[config.mk]
export PLATFORM = ihp-sg13g2
export DESIGN_NAME = buffer_loader
export DESIGN_NICKNAME = d
export VERILOG_FILES = /design/src/rtl/buffer_loader_pkg.sv /design/src/rtl/buffer_loader_row_packer.sv /design/src/rtl/buffer_loader.sv
export SDC_FILE = /design/constraint.sdc
export NUM_CORES = 1
export LEC_CHECK = 0
export ABC_CLOCK_PERIOD_IN_PS = 1900
export BUFFER_PORTS_ARGS = -buffer_cell sg13g2_buf_4
export CORE_MARGIN = 25
export CORE_UTILIZATION = 59
export DETAILED_ROUTE_END_ITERATION = 16
export PLACE_DENSITY_LB_ADDON = 0.1
export SETUP_SLACK_MARGIN = 0.2
export SLEW_MARGIN = 20
export SYNTH_ARGS = -nofsm -noshare
export SYNTH_HDL_FRONTEND = slang
export SYNTH_HIERARCHICAL = 1
export SYNTH_SLANG_ARGS = --single-unit
[constraint.sdc]
create_clock -name i_clk -period 1.9 [get_ports i_clk]
set_input_delay 0.095 -clock i_clk [delete_from_list [all_inputs] [get_ports i_clk]]
set_output_delay 0.095 -clock i_clk [all_outputs]
set_load 0.02 [all_outputs]
[src/rtl/buffer_loader_pkg.sv]
// ---------------------------------------------------------------------------
// buffer_loader_pkg
//   Shared definitions for the row buffer fill path:
//     - default stream beat width, row width and row count (shared with the
//       row register buffer itself),
//     - the beats-per-row derivation,
//     - the loader FSM state encoding.
//   Optional feature macro used by files importing this package:
//     LOADER_MSB_FIRST_EN - pack beat 0 into the MSB slot instead of the LSB.
// ---------------------------------------------------------------------------
package buffer_loader_pkg;

  localparam int DEF_IN_W  = 64;
  localparam int DEF_WIDTH = 384;
  localparam int DEF_DEPTH = 16;

  // Number of stream beats that make up one buffer row. The row width must
  // be an integer multiple of the beat width.
  function automatic int beats_per_row(input int width, input int in_w);
    return width / in_w;
  endfunction

  localparam int DEF_BEATS = beats_per_row(DEF_WIDTH, DEF_IN_W);

  typedef enum logic [1:0] {
    ST_IDLE  = 2'd0,
    ST_FILL  = 2'd1,
    ST_FLUSH = 2'd2
  } state_t;

endpackage

[src/rtl/buffer_loader_row_packer.sv]
// ---------------------------------------------------------------------------
// buffer_loader_row_packer
//   Collects BEATS consecutive stream beats into one row-wide assembly
//   register. o_row_full strobes in the cycle the last beat of a row is
//   accepted; o_row is the complete row including that beat, so the caller
//   can register it on the same edge.
//   Macro: LOADER_MSB_FIRST_EN - beat k lands in slot BEATS-1-k instead of k.
// Ports:
//   i_clk       clock, rising edge
//   i_rst       synchronous active-high reset
//   i_clear     restart packing at beat 0 (new load)
//   i_accept    a beat is transferred this cycle
//   i_data      beat payload
//   o_row_full  last beat of the current row accepted this cycle
//   o_row       assembled row (combinational merge of register + this beat)
// ---------------------------------------------------------------------------
module buffer_loader_row_packer
  import buffer_loader_pkg::*;
#(
  parameter int IN_W  = DEF_IN_W,
  parameter int WIDTH = DEF_WIDTH
) (
  input  logic             i_clk,
  input  logic             i_rst,
  input  logic             i_clear,
  input  logic             i_accept,
  input  logic [IN_W-1:0]  i_data,
  output logic             o_row_full,
  output logic [WIDTH-1:0] o_row
);

  localparam int BEATS  = beats_per_row(WIDTH, IN_W);
  localparam int BCNT_W = (BEATS > 1) ? $clog2(BEATS) : 1;
  localparam logic [BCNT_W-1:0] LAST_BEAT = BCNT_W'(BEATS - 1);

  logic [BCNT_W-1:0] beat_cnt_reg;
  logic [WIDTH-1:0]  row_reg;
  logic [WIDTH-1:0]  row_next;
  logic [BEATS-1:0]  slot_hit;

  // Each slot picks up the incoming beat when the beat counter points at
  // the beat index that maps onto it; otherwise it keeps its contents.
  for (genvar gi = 0; gi < BEATS; gi++) begin : g_slot
`ifdef LOADER_MSB_FIRST_EN
    localparam int BEAT_IDX = BEATS - 1 - gi;
`else
    localparam int BEAT_IDX = gi;
`endif
    assign slot_hit[gi] = i_accept && (beat_cnt_reg == BCNT_W'(BEAT_IDX));
    assign row_next[gi*IN_W +: IN_W] = slot_hit[gi] ? i_data
                                                    : row_reg[gi*IN_W +: IN_W];
  end

  always_ff @(posedge i_clk) begin
    if (i_rst) begin
      beat_cnt_reg <= '0;
      row_reg      <= '0;
    end else begin
      row_reg <= row_next;
      if (i_clear) begin
        beat_cnt_reg <= '0;
      end else if (i_accept) begin
        beat_cnt_reg <= (beat_cnt_reg == LAST_BEAT) ? '0
                                                    : beat_cnt_reg + BCNT_W'(1);
      end
    end
  end

  assign o_row_full = i_accept && (beat_cnt_reg == LAST_BEAT);
  assign o_row      = row_next;

endmodule

[src/rtl/buffer_loader.sv]
// ---------------------------------------------------------------------------
// buffer_loader
//   Fill stage for the row register buffer: accepts a narrow valid/ready
//   stream, packs BEATS beats per row and writes i_rows rows starting at
//   i_base (wrapping modulo DEPTH), then pulses o_done.
//   Macro: LOADER_MSB_FIRST_EN - beat 0 lands in the row's MSB slot.
// Ports:
//   i_clk      clock, rising edge
//   i_rst      synchronous active-high reset
//   i_start    load request, only honoured in IDLE
//   i_base     first row address, latched on accepted start
//   i_rows     rows to load (0..DEPTH), latched on accepted start
//   i_valid    stream beat valid
//   i_data     stream beat
//   o_ready    beat accepted when i_valid && o_ready
//   o_we       buffer write enable, one pulse per row
//   o_addr_wr  buffer write row (held between writes)
//   o_data_wr  assembled row (held between writes)
//   o_busy     accepted start through the o_done cycle
//   o_done     single-cycle completion pulse
// ---------------------------------------------------------------------------
module buffer_loader
  import buffer_loader_pkg::*;
#(
  parameter int IN_W   = DEF_IN_W,
  parameter int WIDTH  = DEF_WIDTH,
  parameter int DEPTH  = DEF_DEPTH,
  parameter int ADDR_W = $clog2(DEPTH)
) (
  input  logic              i_clk,
  input  logic              i_rst,
  input  logic              i_start,
  input  logic [ADDR_W-1:0] i_base,
  input  logic [ADDR_W:0]   i_rows,
  input  logic              i_valid,
  input  logic [IN_W-1:0]   i_data,
  output logic              o_ready,
  output logic              o_we,
  output logic [ADDR_W-1:0] o_addr_wr,
  output logic [WIDTH-1:0]  o_data_wr,
  output logic              o_busy,
  output logic              o_done
);

  localparam logic [ADDR_W-1:0] LAST_ADDR = ADDR_W'(DEPTH - 1);

  state_t            state_reg, state_next;
  logic [ADDR_W-1:0] wr_ptr_reg;
  logic [ADDR_W:0]   rows_reg;
  logic [ADDR_W:0]   row_cnt_reg;
  logic [ADDR_W:0]   row_cnt_inc;
  logic              we_reg;
  logic [ADDR_W-1:0] addr_wr_reg;
  logic [WIDTH-1:0]  data_wr_reg;

  logic              start_acc;
  logic              beat_acc;
  logic              row_full;
  logic [WIDTH-1:0]  row_data;
  logic              last_row;

  assign start_acc   = (state_reg == ST_IDLE) && i_start;
  assign beat_acc    = i_valid && o_ready;
  assign row_cnt_inc = row_cnt_reg + (ADDR_W + 1)'(1);
  // The row being completed now is the final one when it brings the count
  // up to the programmed total.
  assign last_row    = (row_cnt_inc == rows_reg);

  buffer_loader_row_packer #(
    .IN_W  (IN_W),
    .WIDTH (WIDTH)
  ) u_row_packer (
    .i_clk      (i_clk),
    .i_rst      (i_rst),
    .i_clear    (start_acc),
    .i_accept   (beat_acc),
    .i_data     (i_data),
    .o_row_full (row_full),
    .o_row      (row_data)
  );

  always_comb begin
    state_next = state_reg;
    o_ready    = 1'b0;
    o_done     = 1'b0;
    case (state_reg)
      ST_IDLE: begin
        if (i_start) begin
          state_next = (i_rows == '0) ? ST_FLUSH : ST_FILL;
        end
      end
      ST_FILL: begin
        o_ready = 1'b1;
        if (row_full && last_row) begin
          state_next = ST_FLUSH;
        end
      end
      ST_FLUSH: begin
        // The final row's write is issued from the output register in this
        // same cycle, so done and the last o_we line up.
        o_done     = 1'b1;
        state_next = ST_IDLE;
      end
      default: state_next = ST_IDLE;
    endcase
  end

  // Busy covers the accepting start cycle itself, hence the i_start term.
  assign o_busy = (state_reg != ST_IDLE) || (i_start && !i_rst);

  always_ff @(posedge i_clk) begin
    if (i_rst) begin
      state_reg   <= ST_IDLE;
      wr_ptr_reg  <= '0;
      rows_reg    <= '0;
      row_cnt_reg <= '0;
      we_reg      <= 1'b0;
      addr_wr_reg <= '0;
      data_wr_reg <= '0;
    end else begin
      state_reg <= state_next;
      we_reg    <= row_full;
      if (start_acc) begin
        wr_ptr_reg  <= i_base;
        rows_reg    <= i_rows;
        row_cnt_reg <= '0;
      end
      if (row_full) begin
        addr_wr_reg <= wr_ptr_reg;
        data_wr_reg <= row_data;
        // Running pointer wraps explicitly so DEPTH need not be a power of 2.
        wr_ptr_reg  <= (wr_ptr_reg == LAST_ADDR) ? '0 : wr_ptr_reg + ADDR_W'(1);
        row_cnt_reg <= row_cnt_inc;
      end
    end
  end

  assign o_we      = we_reg;
  assign o_addr_wr = addr_wr_reg;
  assign o_data_wr = data_wr_reg;

endmodule
==> Word level (Yosys, flattened, before mapping) <==
Index checks and enable logic that the tools add are counted.
{ "word_totals": {"reg_bits": 792, "inputBits": 77, "output_inout_bits": 392, "elab_cells": 60} }
{ "op_classes": {"add_sub_neg": 3, "n_eq_ne": 11, "muxes": 18, "reduce_logical": 19} }
{ "ops": {"columns": ["operator", "count"], "rows": [
  ["$mux W64", 6],
  ["$mux W4", 3],
  ["$logic_and A1 B1 Y1", 10],
  ["$mux W5", 2],
  ["$eq A3 B2 Y1 const B", 2],
  ["$eq A3 B3 Y1 const B", 2],
  ["$mux W2", 3],
  ["$add A5 B1 Y5 const B", 1],
  ["$eq A5 B5 Y1", 1],
  ["$logic_not A5 Y1", 1],
  ["$add A4 B1 Y4 const B", 1],
  ["$eq A4 B4 Y1 const B", 1],
  ["$ne A2 B2 Y1 const B", 2],
  ["$pmux W2 S2", 1],
  ["$reduce_bool A2 Y1", 2],
  ["$add A3 B1 Y3 const B", 1],
  ["$eq A3 B1 Y1 const B", 1],
  ["$logic_not A3 Y1", 1],
  ["$mux W3", 1],
  ["$eq A2 B1 Y1 const B", 1],
  ["$eq A2 B2 Y1 const B", 1],
  ["$logic_not A2 Y1", 1],
  ["$mux W1", 2],
  ["$reduce_and A2 Y1", 1],
  ["3 further kinds", 3]
]} }

==> Longest topological paths before layout <==
Gate-level depths: netlist (run 1).
{ "logic_depth": {"ltp_word": 7, "ltp_mapped": 15, "mapped_depth_nobuf": 9} }

==> By module <==
The synthesis (run 1) kept the hierarchy.
{ "modules_own_cells": {"columns": ["mod", "n_inst", "cells_per_inst", "area_each_um2", "seq_area_each_um2"], "rows": [
  ["buffer_loader_row_packer", 1, 1893, 40501.0, 18958.7],
  ["buffer_loader", 1, 1807, 31272.8, 19840.5]
]} }

==> Least setup slack after synthesis (run 1) <==
OpenSTA, ideal clock, no wires.
{ "synth_timing": {"path_kind": "reg2reg", "startpoint": "register state_reg[0]", "endpoint": "register wr_ptr_reg[3]", "setup_time_ns": 0.126, "arrival_ns": 1.491, "required_ns": 1.774, "path_slack_ns": 0.283, "stages_incl_launch_ff": 14, "path_buffers": 4, "synth_period_minus_slack_ns": 1.617, "cell_sequence": "dfrbpq_1 buf_4 nand2b_1 inv_1 and2_1 nand2_1 nor2b_2 buf_8 buf_4 buf_8 nand4_1 and2_1 a221oi_1 a21oi_1"} }
{ "synth_between": {"elab_chain_cells": 5, "elab_cells_between_ends": 8, "classes_between": "1 x eq/ne; 2 x mux; 5 x reduce/logical"} }
{ "synth_rtl": {"columns": ["item", "line", "text"], "rows": [
  ["start, declared", "buffer_loader.sv:47", "state_t state_reg, state_next;"],
  ["start signal, assigned", "buffer_loader.sv:121", "state_reg <= state_next;"],
  ["$eq A2 B1 Y1 (*)", "buffer_loader.sv:86", "case (state_reg)"],
  ["$mux W1 (*)", "buffer_loader.sv:86", null],
  ["net o_ready", "buffer_loader.sv:37", "output logic o_ready,"],
  ["$logic_and A1 B1 Y1 (*)", "buffer_loader.sv:63", "assign beat_acc = i_valid && o_ready;"],
  ["net beat_acc", "buffer_loader.sv:57", "logic beat_acc;"],
  ["$logic_and A1 B1 Y1 (*)", "buffer_loader_row_packer.sv:69", "assign o_row_full = i_accept && (beat_cnt_reg == LAST_BEAT);"],
  ["net row_full", "buffer_loader.sv:58", "logic row_full;"],
  ["$mux W4 / $reduce_bool A2 Y1 (equally long branches)", null, null],
  ["end signal, assigned", "buffer_loader.sv:124", "wr_ptr_reg <= i_base;"],
  ["end signal, assigned", "buffer_loader.sv:132", "wr_ptr_reg <= (wr_ptr_reg == LAST_ADDR) ? '0 : wr_ptr_reg + ADDR_W'(1);"],
  ["end, declared", "buffer_loader.sv:48", "logic [ADDR_W-1:0] wr_ptr_reg;"]
]} }
Mark *: on every way through the listed nets, which the timed path passes. The rest lies on a longest branch.
A chain may end at the register's enable or synchronous reset.

==> Worst setup path in the final report (run 1) <==
{ "layout_timing": {"startpoint": "register state_reg[1]", "endpoint": "register data_wr_reg[225] (netlist: o_data_wr[225])"} }
{ "layout_between": {"elab_chain_cells": 5, "elab_cells_between_ends": 6, "classes_between": "1 x eq/ne; 2 x mux; 3 x reduce/logical"} }
{ "layout_rtl": {"columns": ["item", "line", "text"], "rows": [
  ["$eq A2 B1 Y1", "buffer_loader.sv:86", null],
  ["$mux W1", "buffer_loader.sv:86", null],
  ["$logic_and A1 B1 Y1", "buffer_loader.sv:63", null],
  ["net beat_acc", "buffer_loader.sv:57", null],
  ["$logic_and A1 B1 Y1", "buffer_loader_row_packer.sv:49", "assign slot_hit[gi] = i_accept && (beat_cnt_reg == BCNT_W'(BEAT_IDX));"],
  ["$mux W64", "buffer_loader_row_packer.sv:50", "assign row_next[gi*IN_W +: IN_W] = slot_hit[gi] ? i_data"],
  ["net row_data[225]", "buffer_loader.sv:59", "logic [WIDTH-1:0] row_data;"],
  ["end signal, assigned", "buffer_loader.sv:130", "data_wr_reg <= row_data;"],
  ["end, declared", "buffer_loader.sv:54", "logic [WIDTH-1:0] data_wr_reg;"]
]} }
The timed path passes the listed nets, and every way through them passes these cells.

==> results of run 1 <==
==> per-stage QoR <==
stage / util / hold WS, ps
floorplan: - / 201
global placement: 0.699 / 295
detailed placement: 0.699 / 298
CTS: 0.754 / 0.213
global route: 0.757 / 2.14
finish: 0.757 / 64.8
==> cell usage in the layout, fill, tap and decap left out, drive strengths merged <==
master       Yosys  final
tiehi            2    792
o21ai            5      5
mux2           769    769
nor2b          457    457
nand2b           6      6
or2              3      3
nor3             2      2
inv              6      6
nand2          797    797
buf            411   1084
and2             2      2
nand3            5      5
a22oi            4      4
a221oi           2      2
and4             1      1
dfrbpq         792    792
xor2             5      5
nor2             9      9
xnor2           10     10
nor4             4      4
nand4            2      2
a21o             2      2
a21oi          401    401
dlygate4sd3      0     44
and3             1      1
nand3b           2      2
==> area by class of cell <==
cell class / count / area [sq um]
Sequential cell: 792 / 38800
Tie cell: 792 / 5750
Fill cell: 4991 / 29100
Clock buffer: 129 / 5850
Inverter: 6 / 39.9
Timing Repair Buffer: 999 / 11900
Multi-Input combinational cell: 2489 / 28300
==> synthesized netlist by cell type <==
library cell,instances,area (sq um)
nand3_1,5,45.4
nand2_1,796,5780
buf_8,79,1860
nor4_1,3,32.7
nor2b_1,453,4110
nor4_2,1,21.8
a21oi_1,401,3640
dfrbpq_1,792,38800
xnor2_1,10,145
nor2b_2,4,50.8
nand4_1,2,21.8
a21o_1,2,25.4
nand3b_1,2,25.4
tiehi,2,14.5
nand2_2,1,10.9
and3_1,1,12.7
inv_4,1,10.9
or2_1,3,27.2
nor3_1,2,18.1
inv_1,5,27.2
nor2_2,1,10.9
buf_1,221,1600
and2_1,2,18.1
buf_2,88,798
a221oi_1,2,29.0
and4_1,1,14.5
nor2_1,8,58.1
buf_4,21,305
o21ai_1,5,45.4
mux2_1,769,14000
xor2_1,5,72.6
buf_16,2,90.7
a22oi_1,4,43.4
nand2b_1,6,54.4
==> where the power goes <==
group,internal [uW],switching (uW)
Clock,9840,4980
Sequential,22700,31.7
Combinational,418,707
Total,33000,5720
==> worst max-delay path: cells and delay by family, from the launching register on <==
family	cells	cell delay, ps
buf+inv	4	400
mux	1	150
simple gates	5	630
compound gates	1	90
flops	1	200
==> metal layers <==
metal	global-route usage	routed length (um)	up-vias
Metal1	-	-	15000
Metal3	0.200	68400	342
Metal2	0.278	76600	12800
Metal5	0	52	-
Metal4	0.00191	2240	4
==> worst min path at each step <==
stage                     endpoint  slack [ps]  cells after the start
floorplan              rows_reg[0]         200                      2
global route        o_data_wr[191]           2                      4
finish              o_data_wr[351]          60                      4
CTS                 o_data_wr[240]         0.2                      4
detailed placement  o_data_wr[367]         300                      2
global placement    o_data_wr[354]         290                      2
==> what timing repair did <==
action                                  4_1_cts  5_1_grt
setup buffers                                 0        8
gates resized for setup                      14       66
pin swaps                                     0        1
endpoints found under the setup margin       48      369
hold buffers                                 41        3
endpoints found under the hold margin        63        4
==> kinds of logic after synthesis <==
logic type,Yosys count
simple gates,1291
flops,792
mux,769
buf+inv,417
compound gates,414
xor+xnor,15
other cells,2
==> metrics.md, run 1 <==
| Metric | Value |
|---|---|
| CP Capture Type | `flip-flop` |
| Pwr/cell area | `427 nW/um^2` |
| Worst-Skew Late Latency | `360 ps` |
| Number of diodes | `0` |
| Final setup fails | `0` |
| Setup TNS | `0 ps` |
| Area delta synth->final | `26.2%` |
| H-tree levels | `4` |
| CTS clock-pin slew for the worst setup and hold paths | `20 ps` |
| Core area | `120000 sq um` |
| Yosys cell types | `34` |
| Slew of the pin with the lowest slew margin | `364 ps` |
| Final hold violation count | `0` |
| CP startpoint kind | `flip-flop` |
| Drt wl/cell | `28.3 um` |
| Critical path arrival | `1820 ps` |
| Crit-path slowest cell | `dfrbpq_2` |
| Leak | `2.47 uW` |
| Routed wire length | `147000 um` |
| WP data required | `2120 ps` |
| Synthesized area per cell | `19.4 sq um` |
| FF-to-FF End | `o_data_wr[225]` |
| Final Cell Area | `90600 sq um` |
| Crit-path cells | `nand2b_1, inv_1, and2_2, nor2b_2, nand3_1, buf_8, buf_8, buf_2, mux2_1, nand2_1, a21oi_1` |
| Starting Density | `0.600` |
| Crit path launch | `state_reg[1]` |
| Total Routing Usage GR | `0.118` |
| Cell Count Post-Placement | `5026` |
| Final worst path period need | `1600 ps` |
| Crit path max fanout | `8` |
| Via count | `28100` |
| Initial drt markers | `1347` |
| Post-synthesis compound-gate area fraction | `0.0527` |
| Final Instance Count excl. Fillers | `5207` |
| FF-to-FF path depth | `11` |
| Clk_skew | `13.7 ps` |
| Status | `complete, but fails checks` |
| Largest net degree at the start of global routing | `17` |
| Post-synthesis mux area share | `0.194` |
| Cell count after synthesis | `3700` |
| DRC | `0` |
| Slew HR | `0.855` |
| First drt pass iteration count | `5` |
| Worst slack, placed | `168 ps` |
| HP Class | `primary input to flip-flop` |
| Unrepaired setup endpoints after global routing | `true` |
| Maximum clock frequency | `0.626 GHz` |
| CTS Sinks | `792` |
| Hold Startpoint | `i_data[31]` |
| Die Y-Extent | `399 um` |
| Vias/cell | `5.40` |
| Share of cells above drive strength 1 | `0.147` |
| Max cap viols | `0` |
| Max-fanout violation count | `1` |
| Antenna-violating nets left | `0` |
| Global-route wire length before repair | `222000 um` |
| PortBufs | `468` |
| Most used cell along the critical path | `buf_8` |
| CP Capture Point | `o_data_wr[225]` |
| Cts bufs inserted | `116` |
| Remaining Overflow, GRT | `0` |
| Die Footprint | `159000 sq um` |
| Maximum vdd ir drop | `0.0216 V` |
| CTS tree | `done` |
| N_taps | `0` |
| Mapped Area | `71800 sq um` |
| Cell row count | `91` |
| Placed instance area | `83700 sq um` |
| Warnings from Yosys | `4` |
| Simple-gate share of the synthesized area | `0.144` |
| Die W | `399 um` |
| Clock Tree Buf Depth | `3` |
| Root Driver | `buf_16` |
| Max-slew violation count | `0` |
| Final period utilization | `0.841` |
| Worst setup margin | `303 ps` |
| Vias in the first global route | `30400` |
| CP Class | `flip-flop to flip-flop` |
| Failing checks | `max-fanout violations` |
| Ports | `469` |
| Xor/xnor cell area share of the yosys netlist | `0.00303` |
| RD Place Congestion | `0.576` |
| Slack of the worst reg-to-reg path | `300 ps` |
| HPWL after DPL | `115000 um` |
| Largest family of logic cells by synthesized area | `multiplexers` |
| Sequential fraction of the synthesis area | `0.541` |
| FF+latch count, synth | `792` |
| CP peak stage delay | `200 ps` |
| Initial antenna violation count | `0` |
| Worst r2r src | `state_reg[1]` |
| Total power draw | `38700 uW` |
| Nets | `5273` |
(Power assumes the default switching activity.)
==> inputs of run 2 (changes only) <==
ABC_CLOCK_PERIOD_IN_PS = 1600   (was 1900)
clock period = 1.6 ns   (was 1.9 ns; I/O delays follow)
==> metrics.md, run 2 (same netlist as run 1, synthesis figures left out) <==
| Metric | Value |
|---|---|
| Status | `complete, but fails checks` |
| Failing checks | `max-fanout violations, negative setup slack` |
| Most frequent cells in the layout | `792 x dfrbpq_1, 792 x tiehi, 767 x mux2_1` |
| Final hold violation count | `0` |
| CP Capture Type | `flip-flop` |
| Starting Density | `0.600` |
| H-tree levels | `4` |
| Crit path max fanout | `2` |
| Leak | `2.24 uW` |
| Die Footprint | `159000 sq um` |
| Area delta synth->final | `37.6%` |
| Total Routing Usage GR | `0.125` |
| CP Class | `flip-flop to flip-flop` |
| Total power draw | `46300 uW` |
| Clock Tree Buf Depth | `3` |
| Vias/cell | `5.46` |
| Cell row count | `91` |
| Die W | `399 um` |
| Largest net degree at the start of global routing | `17` |
| Unrepaired setup endpoints after global routing | `true` |
| Drt wl/cell | `29.2 um` |
| CTS Sinks | `792` |
| Share of cells above drive strength 1 | `0.230` |
| FF-to-FF path depth | `19` |
| Fillers | `4073` |
| FF-to-FF End | `state_reg[0]` |
| Ports | `469` |
| Initial drt markers | `1558` |
| Root Driver | `buf_16` |
| Via count | `29500` |
| Slack of the worst reg-to-reg path | `-80 ps` |
| Hold Path End | `o_data_wr[154]` |
| Worst-Skew Late Latency | `360 ps` |
| Worst r2r src | `state_reg[1]` |
| Final Cell Area | `98800 sq um` |
| Remaining Overflow, GRT | `0` |
| CTS clock-pin slew for the worst setup and hold paths | `30 ps` |
| Max-fanout violation count | `1` |
| Maximum vdd ir drop | `0.0106 V` |
| Slew of the pin with the lowest slew margin | `400 ps` |
| RD Place Congestion | `0.568` |
| Cts bufs inserted | `116` |
| Metal4 wire len | `3560 um` |
| Initial antenna violation count | `0` |
| Max cap viols | `0` |
| PortBufs | `468` |
| HPWL after DPL | `114000 um` |
| CP startpoint kind | `flip-flop` |
| Critical path arrival | `1880 ps` |
| Antenna-violating nets left | `0` |
| Final setup fails | `22` |
| Number of diodes | `0` |
| First drt pass iteration count | `5` |
| HP Class | `primary input to flip-flop` |
| Routed wire length | `157000 um` |
| Maximum clock frequency | `0.597 GHz` |
| Global-route wire length before repair | `235000 um` |
| N_taps | `0` |
| Final period utilization | `1.05` |
| CTS tree | `done` |
| Core area | `120000 sq um` |
| WP data required | `1810 ps` |
| Die Y-Extent | `399 um` |
| Slew HR | `0.840` |
| Max-slew violation count | `0` |
| Placed instance area | `85000 sq um` |
| Hold Startpoint | `i_data[26]` |
| Worst setup margin | `-75.5 ps` |
| Hold path depth | `4` |
| Nets | `5468` |
| Final worst path period need | `1680 ps` |
| Metal3 Routed Length | `69100 um` |
| Vias in the first global route | `31500` |
| Clk_skew | `7.85 ps` |
| Pwr/cell area | `469 nW/um^2` |
| DRC | `0` |
| Metal2 wire length | `84900 um` |
## run 2: changes by cell type in the layout (fill, tap and decap cells not counted), sizes merged
cell	delta
buf	+164
dlygate4sd3	+31
## run 2: power by group
| part | internal [uW] | switching, uW |
|---|---|---|
| registers | 26900 | 36.5 |
| clock network | 11700 | 6010 |
| logic | 724 | 935 |
## run 2: through the flow
step | TNS, ps | hold WS [ps] | setup slack (ps) | instances | util
3_3_place_gp | 0 | 263 | 28.4 | 5066 | 0.710
3_5_place_dp | -2600 | 265 | -137 | 5068 | 0.710
6_report | -372 | 63.9 | -75.5 | 5402 | 0.825
4_1_cts | 0 | 1.64 | 46.7 | 5385 | 0.810
2_1_floorplan | 0 | 186 | 122 | 4490 | -
5_1_grt | -6050 | 3.41 | -176 | 5402 | 0.825
## run 2: layer usage
layer / share of wire / global-route usage / vias up
Metal4: 0.023 / 0.00383 / 3
Metal2: 0.54 / 0.307 / 13600
Metal3: 0.44 / 0.199 / 455
Metal5: 0.000064 / 0 / -
Metal1: - / - / 15500
## run 2: cell type report
class,instances,area (sq um),area share
flip-flops and latches,792,38800,0.393
clock buffers,129,5850,0.0592
inverters,6,45.4,0.000459
multi-input cells,2489,29500,0.299
repair buffers,1194,18800,0.191
tie cells,792,5750,0.0582
## run 2: worst max-delay path, cell delays in order, from the launching register on
cell and delay (ps):
dfrbpq_1 180, nand2b_2 110, buf_1 70, buf_1 60, buf_1 70, buf_1 60
buf_1 60, buf_1 60, buf_1 60, buf_2 70, buf_2 70, buf_1 70
buf_1 60, buf_1 60, buf_1 80, buf_1 70, buf_1 60, buf_1 60
buf_1 60, a221oi_1 150
## run 2: worst max path at each step
stage	to	start	depth (start not counted)	slack (ps)
2_1_floorplan	wr_ptr_reg[3]	state_reg[0]	13	120
3_3_place_gp	o_data_wr[142]	state_reg[1]	11	30
3_5_place_dp	o_data_wr[324]	state_reg[1]	12	-140
4_1_cts	state_reg[0]	state_reg[1]	19	50
5_1_grt	state_reg[0]	state_reg[1]	19	-180
6_report	state_reg[0]	state_reg[1]	19	-80
## run 2: what timing repair did
| action | CTS | global route |
|---|---|---|
| hold endpoints to repair | 146 | 8 |
| hold buffers | 69 | 6 |
| gates resized for setup | 463 | 265 |
| setup endpoints to repair | 540 | 662 |
| pin swaps | 92 | 19 |
| setup buffers | 119 | 11 |
==> inputs of run 3 (changes only) <==
CORE_MARGIN = 18   (was 25)
==> metrics.md, run 3 (same netlist as run 1, synthesis figures left out) <==
| Metric | Value |
|---|---|
| Net Sw Power | `6910 uW` |
| Core area | `121000 sq um` |
| Total Routing Usage GR | `0.126` |
| Most frequent cells in the layout | `792 x dfrbpq_1, 792 x tiehi, 766 x mux2_1` |
| Die Footprint | `148000 sq um` |
| Slew of the pin with the lowest slew margin | `349 ps` |
| Final period utilization | `0.950` |
| Unrepaired setup endpoints after global routing | `true` |
| CP Capture Type | `flip-flop` |
| First drt pass iteration count | `5` |
| Leak | `2.33 uW` |
| Crit path max fanout | `8` |
| Area delta synth->final | `36.7%` |
| Die W | `385 um` |
| Worst hold slack | `52.1 ps` |
| CP Class | `flip-flop to flip-flop` |
| Share of cells above drive strength 1 | `0.229` |
| Number of diodes | `0` |
| Vias/cell | `5.48` |
| Root Driver | `buf_16` |
| WP data required | `1830 ps` |
| Initial antenna violation count | `0` |
| Critical path arrival | `1750 ps` |
| N_taps | `0` |
| Flop pwr share | `0.584` |
| Clk pwr share | `0.382` |
| Max-slew violation count | `0` |
| CTS Sinks | `792` |
| Maximum vdd ir drop | `0.0127 V` |
| Max-fanout violation count | `1` |
| Die Y-Extent | `385 um` |
| Pwr/cell area | `471 nW/um^2` |
| Clk_skew | `12.9 ps` |
| Vias in the first global route | `30900` |
| Status | `complete, but fails checks` |
| HPWL after DPL | `111000 um` |
| Remaining Overflow, GRT | `0` |
| Cell-internal power | `39300 uW` |
| Global-route wire length before repair | `224000 um` |
| HP Class | `primary input to flip-flop` |
| Max cap viols | `0` |
| Combinational power share | `0.033` |
| Largest net degree at the start of global routing | `17` |
| H-tree levels | `4` |
| Initial drt markers | `1536` |
| RD Place Congestion | `0.543` |
| Slew HR | `0.861` |
| Total power draw | `46200 uW` |
| Failing checks | `max-fanout violations` |
| CP startpoint kind | `flip-flop` |
| Switching Share | `0.150` |
| Clock Tree Buf Depth | `3` |
| Final hold violation count | `0` |
| Final setup fails | `0` |
| Starting Density | `0.592` |
| FF-to-FF path depth | `12` |
| Drt wl/cell | `28.3 um` |
| Final worst path period need | `1520 ps` |
| Cell row count | `92` |
| Maximum clock frequency | `0.658 GHz` |
| PortBufs | `468` |
| Via count | `29600` |
| Routed wire length | `153000 um` |
| Nets | `5474` |
| Cts bufs inserted | `116` |
| CTS tree | `done` |
| DRC | `0` |
| Hold path depth | `4` |
| Fillers | `4342` |
| Antenna-violating nets left | `0` |
| Worst-Skew Late Latency | `360 ps` |
| Ports | `469` |
| CTS clock-pin slew for the worst setup and hold paths | `30 ps` |
[run 3: cell types whose count changed in the layout (fill, tap and decap cells not counted), moves of 2 or more]
| cell | delta |
|---|---|
| buf_8 | -47 |
| a21oi_2 | +28 |
| dlygate4sd3_1 | -18 |
| nand2_1 | +2 |
| a21oi_1 | -28 |
| buf_2 | +3 |
| nand2_2 | -2 |
| buf_4 | +16 |
| buf_1 | +53 |
[run 3: final timing paths]
kind	start	end	slack, ps
hold / removal	i_data[20]	o_data_wr[148]	50
hold reg to reg	o_data_wr[171]	o_data_wr[171]	300
setup reg to reg	state_reg[1]	o_data_wr[187]	80
setup / recovery	state_reg[1]	o_data_wr[187]	80
[run 3: layout make-up]
cell class,count,area (sq um),area share
repair buffers,1200,18000,0.184
clock buffers,129,5850,0.0596
tie cells,792,5750,0.0586
multi-input cells,2489,29700,0.302
flip-flops and latches,792,38800,0.395
inverters,6,52.6,0.000536
[run 3: power groups by stage]
| stage | registers, uW | logic, uW | clock network [uW] |
|---|---|---|---|
| 4_1_cts | 27000 | 1360 | 17700 |
| 6_report | 27000 | 1540 | 17600 |
| 5_1_grt | 27000 | 1690 | 18400 |
| 3_3_place_gp | 27200 | 1220 | 0 |
| 3_5_place_dp | 27200 | 1220 | 0 |
| 2_1_floorplan | 27200 | 919 | 0 |
[run 3: through the flow]
| step | std cells | worst slack (ps) | utilization | area [sq um] | setup TNS, ps |
|---|---|---|---|---|---|
| after floorplan | 4490 | 122 | - | 77600 | 0 |
| after global placement | 5060 | -26.4 | 0.697 | 84400 | -62.2 |
| after detailed placement | 5061 | -90.2 | 0.697 | 84400 | -2000 |
| after CTS | 5276 | 109 | 0.769 | 93200 | 0 |
| after global routing | 5408 | -21.6 | 0.810 | 98100 | -21.6 |
| final | 5408 | 80.7 | 0.810 | 98100 | 0 |
[run 3: timing repair]
item	in CTS	in global routing
pin swaps	21	73
hold buffers	52	5
cloned	0	0
gates resized for setup	285	489
hold endpoints to repair	112	5
setup buffers	34	127
endpoints found under the setup margin	525	548
[run 3: critical path, cell delays in order (launching register included)]
cell	delay (ps)
dfrbpq_1	170
nand2b_2	110
inv_2	40
and2_2	120
nor2b_2	140
nand3b_1	130
buf_4	130
buf_16	90
buf_16	80
buf_1	80
mux2_1	180
nand2_2	80
a21oi_2	60
[run 3: metal layers]
| metal | global-route usage | wire length, um | vias up |
|---|---|---|---|
| Metal5 | 0 | 20 | - |
| Metal4 | 0.00105 | 3520 | 7 |
| Metal3 | 0.205 | 67300 | 487 |
| Metal2 | 0.308 | 82400 | 13600 |
| Metal1 | - | - | 15500 |
